--- config.mk ---
export PLATFORM = asap7
export DESIGN_NAME = lives_ctrl_flat
export DESIGN_NICKNAME = d
export VERILOG_FILES = /design/src/rtl/lives_ctrl_pkg.sv /design/src/rtl/lives_ctrl_if.sv /design/src/rtl/lives_ctrl.sv /design/src/flat_wrapper.sv
export SDC_FILE = /design/constraint.sdc
export NUM_CORES = 1
export LEC_CHECK = 0
export BUFFER_PORTS_ARGS = -buffer_cell BUFx2_ASAP7_75t_R
export CORE_UTILIZATION = 30
export CORNER = BC
export CTS_BUF_LIST = BUFx8_ASAP7_75t_R BUFx16f_ASAP7_75t_R
export DETAILED_ROUTE_END_ITERATION = 12
export GPL_TIMING_DRIVEN = 0
export PLACE_DENSITY = 0.49
export SETUP_SLACK_MARGIN = 10.0
export SLEW_MARGIN = 0
export SYNTH_ARGS = -nofsm -noshare
export SYNTH_HDL_FRONTEND = slang
export SYNTH_SLANG_ARGS = --single-unit
--- constraint.sdc ---
# times in ps, capacitances in fF
create_clock -name clk -period 548 [get_ports clk]
set_clock_uncertainty 20 [all_clocks]
set_input_delay 54.8 -clock clk [delete_from_list [all_inputs] [get_ports clk]]
set_output_delay 54.8 -clock clk [all_outputs]
set_load 2 [all_outputs]
--- src/rtl/lives_ctrl_pkg.sv ---
// Shared game definitions: life limits, invulnerability default and FSM encoding.
// Also used by the score and sprite blocks.
package lives_ctrl_pkg;

  localparam int MAX_LIVES          = 3;
  localparam int DEFAULT_INV_FRAMES = 120;

  typedef enum logic [1:0] {
    ST_PLAY = 2'd0,
    ST_INV  = 2'd1,
    ST_OVER = 2'd2
  } game_state_t;

  // Lives after an optional accepted hit and optional award, saturated at MAX_LIVES.
  // A hit is only ever applied with lives >= 1, so the 3-bit sum cannot wrap.
  function automatic logic [1:0] lives_update(input logic [1:0] lives,
                                              input logic       hit,
                                              input logic       award);
    logic [2:0] sum;
    sum = {1'b0, lives} + {2'b00, award} - {2'b00, hit};
    if (sum > 3'(MAX_LIVES)) sum = 3'(MAX_LIVES);
    return sum[1:0];
  endfunction

endpackage

--- src/rtl/lives_ctrl_if.sv ---
// Game-side signal bundle for the lives controller.
interface lives_ctrl_if;

  logic       frame_tick;
  logic       player_hit;
  logic [2:0] speed_level;
  logic       restart;
  logic [1:0] p_lives;
  logic       invuln;
  logic       blink;
  logic       life_lost;
  logic       game_over;

  modport master (
    output frame_tick, player_hit, speed_level, restart,
    input  p_lives, invuln, blink, life_lost, game_over
  );

  modport slave (
    input  frame_tick, player_hit, speed_level, restart,
    output p_lives, invuln, blink, life_lost, game_over
  );

endinterface

--- src/rtl/lives_ctrl.sv ---
// Player lives / invulnerability / game-over controller.
// Single registered FSM: PLAY -> INV on a hit, INV -> PLAY after INV_FRAMES frames, OVER on last life.
module lives_ctrl
  import lives_ctrl_pkg::*;
#(
  parameter int START_LIVES = 3,
  parameter int INV_FRAMES  = DEFAULT_INV_FRAMES,
  parameter int BLINK_BIT   = 3
) (
  input  logic         clk,
  input  logic         rst,
  lives_ctrl_if.slave  bus
);

  localparam logic [1:0] START_LOAD = 2'(START_LIVES);
  localparam logic [7:0] INV_LOAD   = 8'(INV_FRAMES);

  game_state_t state_reg;
  logic [7:0]  inv_cnt_reg;
  logic [2:0]  spd_q_reg;
  logic [1:0]  lives_reg;
  logic        invuln_reg;
  logic        blink_reg;
  logic        life_lost_reg;
  logic        game_over_reg;

  logic        award;
  logic [1:0]  lives_hit;
  logic [1:0]  lives_award;
  logic [7:0]  inv_dec;

  // A rising difficulty level earns a life; drops (score reset) are ignored.
  assign award       = (bus.speed_level > spd_q_reg) && (state_reg != ST_OVER);
  assign lives_hit   = lives_update(lives_reg, 1'b1, award);
  assign lives_award = lives_update(lives_reg, 1'b0, award);
  assign inv_dec     = inv_cnt_reg - 8'd1;

  always_ff @(posedge clk) begin
    if (rst) begin
      state_reg     <= ST_PLAY;
      lives_reg     <= START_LOAD;
      inv_cnt_reg   <= 8'd0;
      spd_q_reg     <= bus.speed_level;
      invuln_reg    <= 1'b0;
      blink_reg     <= 1'b0;
      life_lost_reg <= 1'b0;
      game_over_reg <= 1'b0;
    end else begin
      spd_q_reg     <= bus.speed_level;
      life_lost_reg <= 1'b0;
      case (state_reg)
        ST_PLAY: begin
          if (bus.player_hit) begin
            lives_reg     <= lives_hit;
            life_lost_reg <= 1'b1;
            if (lives_hit == 2'd0) begin
              state_reg     <= ST_OVER;
              game_over_reg <= 1'b1;
            end else begin
              state_reg   <= ST_INV;
              inv_cnt_reg <= INV_LOAD;
              invuln_reg  <= 1'b1;
              blink_reg   <= INV_LOAD[BLINK_BIT];
            end
          end else begin
            lives_reg <= lives_award;
          end
        end
        ST_INV: begin
          // Hits are ignored here; awards still apply without touching the counter.
          lives_reg <= lives_award;
          if (bus.frame_tick) begin
            if (inv_cnt_reg == 8'd1) begin
              state_reg   <= ST_PLAY;
              inv_cnt_reg <= 8'd0;
              invuln_reg  <= 1'b0;
              blink_reg   <= 1'b0;
            end else begin
              inv_cnt_reg <= inv_dec;
              blink_reg   <= inv_dec[BLINK_BIT];
            end
          end
        end
        ST_OVER: begin
          if (bus.restart) begin
            state_reg     <= ST_PLAY;
            lives_reg     <= START_LOAD;
            game_over_reg <= 1'b0;
          end
        end
        default: begin
          state_reg     <= ST_PLAY;
          lives_reg     <= START_LOAD;
          inv_cnt_reg   <= 8'd0;
          invuln_reg    <= 1'b0;
          blink_reg     <= 1'b0;
          game_over_reg <= 1'b0;
        end
      endcase
    end
  end

  assign bus.p_lives   = lives_reg;
  assign bus.invuln    = invuln_reg;
  assign bus.blink     = blink_reg;
  assign bus.life_lost = life_lost_reg;
  assign bus.game_over = game_over_reg;

endmodule
--- src/flat_wrapper.sv ---
// flat-port wrapper written by rule: the top's interface ports become plain ports
module lives_ctrl_flat import lives_ctrl_pkg::*;
#(
  parameter int START_LIVES = 3,
  parameter int INV_FRAMES  = DEFAULT_INV_FRAMES,
  parameter int BLINK_BIT   = 3
)
  (clk, rst, bus_frame_tick, bus_player_hit, bus_speed_level, bus_restart, bus_p_lives, bus_invuln, bus_blink, bus_life_lost, bus_game_over);
  lives_ctrl_if bus_i ();
  input  logic clk;
  input  logic rst;
  input wire logic [$bits(bus_i.frame_tick)-1:0] bus_frame_tick;
  input wire logic [$bits(bus_i.player_hit)-1:0] bus_player_hit;
  input wire logic [$bits(bus_i.speed_level)-1:0] bus_speed_level;
  input wire logic [$bits(bus_i.restart)-1:0] bus_restart;
  output wire logic [$bits(bus_i.p_lives)-1:0] bus_p_lives;
  output wire logic [$bits(bus_i.invuln)-1:0] bus_invuln;
  output wire logic [$bits(bus_i.blink)-1:0] bus_blink;
  output wire logic [$bits(bus_i.life_lost)-1:0] bus_life_lost;
  output wire logic [$bits(bus_i.game_over)-1:0] bus_game_over;
  assign bus_i.frame_tick = bus_frame_tick;
  assign bus_i.player_hit = bus_player_hit;
  assign bus_i.speed_level = bus_speed_level;
  assign bus_i.restart = bus_restart;
  assign bus_p_lives = bus_i.p_lives;
  assign bus_invuln = bus_i.invuln;
  assign bus_blink = bus_i.blink;
  assign bus_life_lost = bus_i.life_lost;
  assign bus_game_over = bus_i.game_over;
  lives_ctrl #(.START_LIVES(START_LIVES), .INV_FRAMES(INV_FRAMES), .BLINK_BIT(BLINK_BIT)) u_core (.clk(clk), .rst(rst), .bus(bus_i));
endmodule
==> Word level (Yosys, flattened, before mapping) <==
Cells that the tools add are included.
{ "word_totals": {"in_bits": 8, "ff_bits": 19} }
{ "op_classes": {"eq_ne": 10, "n_mux": 29, "magnitude_cmp": 3, "bitwise_logic": 3, "addsub": 3, "reduce_logical": 8} }
{ "ops": {"columns": ["operator", "n"], "rows": [
  ["two-way mux 8 bit", 4],
  ["case mux 8 bit (3 select lines)", 1],
  ["two-way mux 2 bit", 9],
  ["case mux 2 bit (3 select lines)", 2],
  ["AND reduction 4 bit", 3],
  ["two-way mux 1 bit", 10],
  ["inequality test 2 bit, second input constant", 5],
  ["case mux 1 bit (3 select lines)", 3],
  ["== test 8 x 1 -> 1 bit, second input constant", 1],
  ["subtractor 8 x 1 -> 8 bit, second input constant", 1],
  ["greater-than comparator 3 x 2 -> 1 bit, second input constant", 2],
  ["AND reduction 5 bit", 1],
  ["zero test 2 bit", 2],
  ["inequality test 2 x 1 -> 1 bit, second input constant", 2],
  ["adder 2 x 1 -> 3 bit", 1],
  ["greater-than comparator 3 bit", 1],
  ["inverter 1 bit", 3],
  ["subtractor 3 x 1 -> 3 bit, second input constant", 1],
  ["== test 2 x 1 -> 1 bit, second input constant", 1],
  ["== test 2 bit, second input constant", 1],
  ["OR reduction 2 bit", 1],
  ["logical AND 1 bit", 1]
]} }

==> Logic depth before layout (Yosys ltp) <==
{ "depth": {"word_depth": 10, "ltp_mapped": 6, "mapped_depth_nobuf": 5} }

==> Least setup slack after synthesis <==
Ideal clock, no wire load.
{ "synth_path": {"path_kind": "input port to flip-flop", "from": "in bus_speed_level[0]", "to": "reg u_core.inv_cnt_reg[1]", "t_arrival_ps": 196.7, "stages": 6, "slack_ps": 316.1, "required_time_ps": 512.8, "path_cell_list": "OA211x2 OA222x2 BUFx6f OR4x2 NAND3x2 OA211x2"} }
{ "synth_via": {"elab_chain_cells": 9} }
{ "synth_lines": {"columns": ["item", "line_no", "source"], "rows": [
  ["start, declared", "flat_wrapper.sv:14", "input wire logic [$bits(bus_i.speed_level)-1:0] bus_speed_level;"],
  ["greater-than comparator 3 bit (*)", "lives_ctrl.sv:33", "assign award = (bus.speed_level > spd_q_reg) && (state_reg != ST_OVER);"],
  ["logical AND 1 bit (*)", "lives_ctrl.sv:33", null],
  ["adder 2 x 1 -> 3 bit (*)", "lives_ctrl_pkg.sv:20", "sum = {1'b0, lives} + {2'b00, award} - {2'b00, hit};"],
  ["subtractor 3 x 1 -> 3 bit (*)", "lives_ctrl_pkg.sv:20", null],
  ["greater-than comparator 3 x 2 -> 1 bit", "lives_ctrl_pkg.sv:21", "if (sum > 3'(MAX_LIVES)) sum = 3'(MAX_LIVES);"],
  ["two-way mux 2 bit (*)", "lives_ctrl_pkg.sv:21", null],
  ["zero test 2 bit (*)", "lives_ctrl.sv:56", "if (lives_hit == 2'd0) begin"],
  ["inequality test 2 bit (no source line) (*)", null, null],
  ["AND reduction 4 bit (no source line) (*)", null, null],
  ["end signal, assigned", "lives_ctrl.sv:79", "inv_cnt_reg <= inv_dec;"],
  ["end, declared", "lives_ctrl.sv:19", "logic [7:0] inv_cnt_reg;"]
]} }
Mark *: on every way between the ends. The rest lies on a longest branch, timed or not.
A chain may end at the register's enable or synchronous reset.

==> Worst setup path in the final report <==
{ "layout_path": {"from": "reg u_core.state_reg[0]", "to": "reg u_core.inv_cnt_reg[2]"} }
{ "layout_via": {"elab_chain_cells": 9, "elab_cells_between_ends": 16, "classes_between": "2 x add/sub; 1 x order compare; 6 x eq/ne; 2 x mux; 1 x bitwise; 4 x reduce/logical"} }
{ "layout_lines": {"columns": ["item", "line_no", "source"], "rows": [
  ["start, declared", "lives_ctrl.sv:18", "game_state_t state_reg;"],
  ["start signal, assigned", "lives_ctrl.sv:40", "state_reg <= ST_PLAY;"],
  ["start signal, assigned", "lives_ctrl.sv:57", "state_reg <= ST_OVER;"],
  ["start signal, assigned", "lives_ctrl.sv:60", "state_reg <= ST_INV;"],
  ["inequality test 2 bit", "lives_ctrl.sv:33", null],
  ["logical AND 1 bit", "lives_ctrl.sv:33", null],
  ["adder 2 x 1 -> 3 bit", "lives_ctrl_pkg.sv:20", null],
  ["subtractor 3 x 1 -> 3 bit", "lives_ctrl_pkg.sv:20", null],
  ["greater-than comparator 3 x 2 -> 1 bit", "lives_ctrl_pkg.sv:21", null],
  ["two-way mux 2 bit", "lives_ctrl_pkg.sv:21", null],
  ["zero test 2 bit", "lives_ctrl.sv:56", null],
  ["inequality test 2 bit (no source line)", null, null],
  ["AND reduction 4 bit (no source line)", null, null]
]} }
Several ways; a longest one is shown, not always the timed one.

==> impl_metrics.yaml <==
timing:
  setup_violations: 0
  final-hold-violation-count: 0
  max_slew_margin_pct: 83.18
  rsz0062_at_grt: "no"
  drv_slew: 0
  fin_crit_sh_pct: 41.64
  fin_crit_ps: 228.2
  fmax_mhz: 4383
  setup_tns_ps: 0
  max_slew.worst_pin.slew_ps: 53.84
worst_hold_path:
  worstHoldPathType: "input pin to register"
  hold_path_depth: 1
floorplan:
  die_y_um: 9.433
  core_um2: 53.93
  fp.dieW_um: 9.433
  initial_utilization_pct: 30.74
  dieArea_um2: 88.98
  row_count: 27
  io_pins: 14
layout:
  n_antenna_cell: 0
  finalCoreUtilization_pct: 36.85
  largest_reg_flops: 8
  finalNonFillerCells: 198
  drive_gt1_share_pct: 41.67
  syn_to_final_growth_pct: 19.88
  nNetsFinal: 153
  fillers: 274
  design_area_um2: 19.87
routing:
  wl_per_cell_um: 1.571
  dr_total_vias: 1192
  via_per_inst: 6.020
  dr.pass1.iters: 3
  postRouteAntennaNets: 0
  drt_iter0_markers: 12
  post-route-drc-count: 0
  drt_wl_total_um: 311
setup_path:
  path_cells: "INVx5 -> OA222x2 -> BUFx6f -> OR4x2 -> NAND3x2 -> OA211x2"
  worstReg2RegStart: "u_core.state_reg[0]"
  reg2reg_setup_slack_ps: 320
  critPathKind: "register to register"
  r2r_end: "u_core.inv_cnt_reg[2]"
  rr_worst_depth: 6
  cp-endpoint: "u_core.inv_cnt_reg[2]"
  crit_cells: 6
  path_buf_inv: 2
  required_ps: 556
  max_stage_delay_ps: 56
  worstSetupStartpoint: "u_core.state_reg[0]"
  worstPathMaxFanout: 9
  setup.worst_path.end_class: "register"
  cp-start-kind: "register"
  cp_data_arrival_time_ps: 236
  cp_top_family: "simple AND/OR/NAND/NOR gates"
  cp_slowest_cell: "DFFHQNx1"
logic_synthesis:
  synth-warning-count: 1
  syn-num-nets: 134
  synth_top_area_cell: "DFFHQNx1"
  synth-seq-cells: 18
  yosysSeqAreaShare_pct: 31.66
  synth.distinct_cells: 34
  syn_area_um2: 16.58
  synth_top_cell_area_share_pct: 31.66
  synth_area_leaders: "DFFHQNx1 (32%), OA211x2 (5.6%), AO21x1 (5.3%)"
  avgSynthCellArea_um2: 0.1316
  synthCells: 126
clock_network:
  post_cts_resized: 0
  clock_sinks: 18
  ctsRootBufferMaster: "BUFx8"
  cts_tree: "done"
  ctsHoldBuffers: 0
  cts_setup_buffers: 0
  clock_path_buffers: 2
  clk_pin_slew_ps: 11
  insertion_delay_ps: 35
  cts_max_level: 1
  cts_buffers: 3
pwr:
  seq_power_share_pct: 34.7
  p_leak_nw: 12.52
  peakVddDrop_mv: 1.984
  clockPowerShare_pct: 23.5
  p_per_area_mw_per_mm2: 10820
  power.switching_mw: 0.06889
  p_int_mw: 0.1461
  swShare_pct: 32.03
  combPwrFrac_pct: 41.8
place:
  hpwl_um: 238.1
  io_buffers: 13
  dp.cells: 193
  dpl-instance-area_um2: 19.10
  gp_congestion: 0.5064
global_routing:
  grt-ovfl-total: 0
  track_usage_pct: 4.467
  grt_max_degree: 11
  grt_pass1_vias: 1111
  grt_pass1_wl_um: 504
status:
  status: "complete, no violations"
run:
  drv_cap: 0
-- metrics by stage --
step	setup WS (ps)	power (mW)	hold slack [ps]
2_1_floorplan	316.1	0.1538	24.21
3_3_place_gp	295.4	0.1662	25.35
3_5_place_dp	295.6	0.1664	26.44
4_1_cts	320.6	0.2166	0.3724
5_1_grt	313.7	0.2220	1.463
6_report	319.8	0.2150	1.860
-- cell usage after synthesis, drive strengths merged --
master / number
OR4: 2
AO32: 1
XNOR2: 5
AND2: 8
AND3: 8
AOI211: 1
OA221: 2
INV: 15
AND5: 3
OA211: 8
NAND2: 8
NOR2: 6
AO221: 3
AO21: 10
NAND3: 1
AO22: 1
OA31: 1
OR3: 4
OAI21: 2
OAI22: 1
OA21: 1
OR2: 1
AOI21: 4
DFFHQN: 18
BUF: 5
OA222: 1
AND4: 6
-- placed cells by master (no fill, tap or decap), types with 2 or more instances in the layout --
cell,instances
AO221x1,2
AND2x2,7
AND4x1,2
BUFx8,5
DFFHQNx1,18
BUFx2,16
OAI21x1,2
INVx1,13
OA211x2,8
NOR2x1,6
OR3x1,4
AND5x1,3
BUFx6f,2
AOI21x1,4
AO21x1,10
XNOR2x2,5
AND3x1,8
NAND2x1,8
OA221x2,2
AND4x2,4
OR4x2,2
-- power by group through the flow --
stage,Clock [mW],Sequential [mW],Combinational [mW]
2_1_floorplan,0,0.0747,0.0791
3_5_place_dp,0,0.0761,0.0903
6_report,0.0505,0.0746,0.0900
3_3_place_gp,0,0.0761,0.0901
4_1_cts,0.0514,0.0747,0.0905
5_1_grt,0.0525,0.0754,0.0941
-- worst min path at each step --
stage | endpoint | from
floorplan | u_core.bus.invuln | u_core.bus.invuln
global placement | u_core.bus.invuln | u_core.bus.invuln
detailed placement | u_core.bus.invuln | u_core.bus.invuln
CTS | u_core.spd_q_reg[0] | bus_speed_level[0]
global route | u_core.spd_q_reg[2] | bus_speed_level[2]
finish | u_core.spd_q_reg[2] | bus_speed_level[2]
-- per-layer routing --
layer | up-vias | track usage [%] | wire (µm)
M2 | 648 | 9.262 | 127
M1 | 493 | - | -
M5 | 0 | 1.112 | 9
M6 | 0 | 0 | 0
M3 | 40 | 9.379 | 157
M7 | - | 0 | 0
M4 | 11 | 1.804 | 16
-- final cells by class --
type	count	area, µm²	area share, %
clock buffer	4	0.6998	3.522
tap	54	1.575	7.924
multi-input combinational	88	9.987	50.26
sequential	18	5.249	26.41
inverter	15	0.7290	3.668
buffer	5	0.6124	3.081
timing repair buffer	14	1.021	5.136
-- worst reg2reg max path: stages, from the launching register on --
cell and delay [ps]:
DFFHQNx1 56, INVx5 14, OA222x2 28, BUFx6f 15
OR4x2 43, NAND3x2 19, OA211x2 27
-- kinds of logic after synthesis --
| group | share of synthesized area (%) |
|---|---|
| AND/OR/NAND/NOR | 28.32 |
| AO/OA/AOI/OAI | 27.09 |
| buffers and inverters | 8.091 |
| flip-flops | 31.66 |
| XOR/XNOR | 4.837 |
No activity file was read; power rests on OpenSTA's default activity.
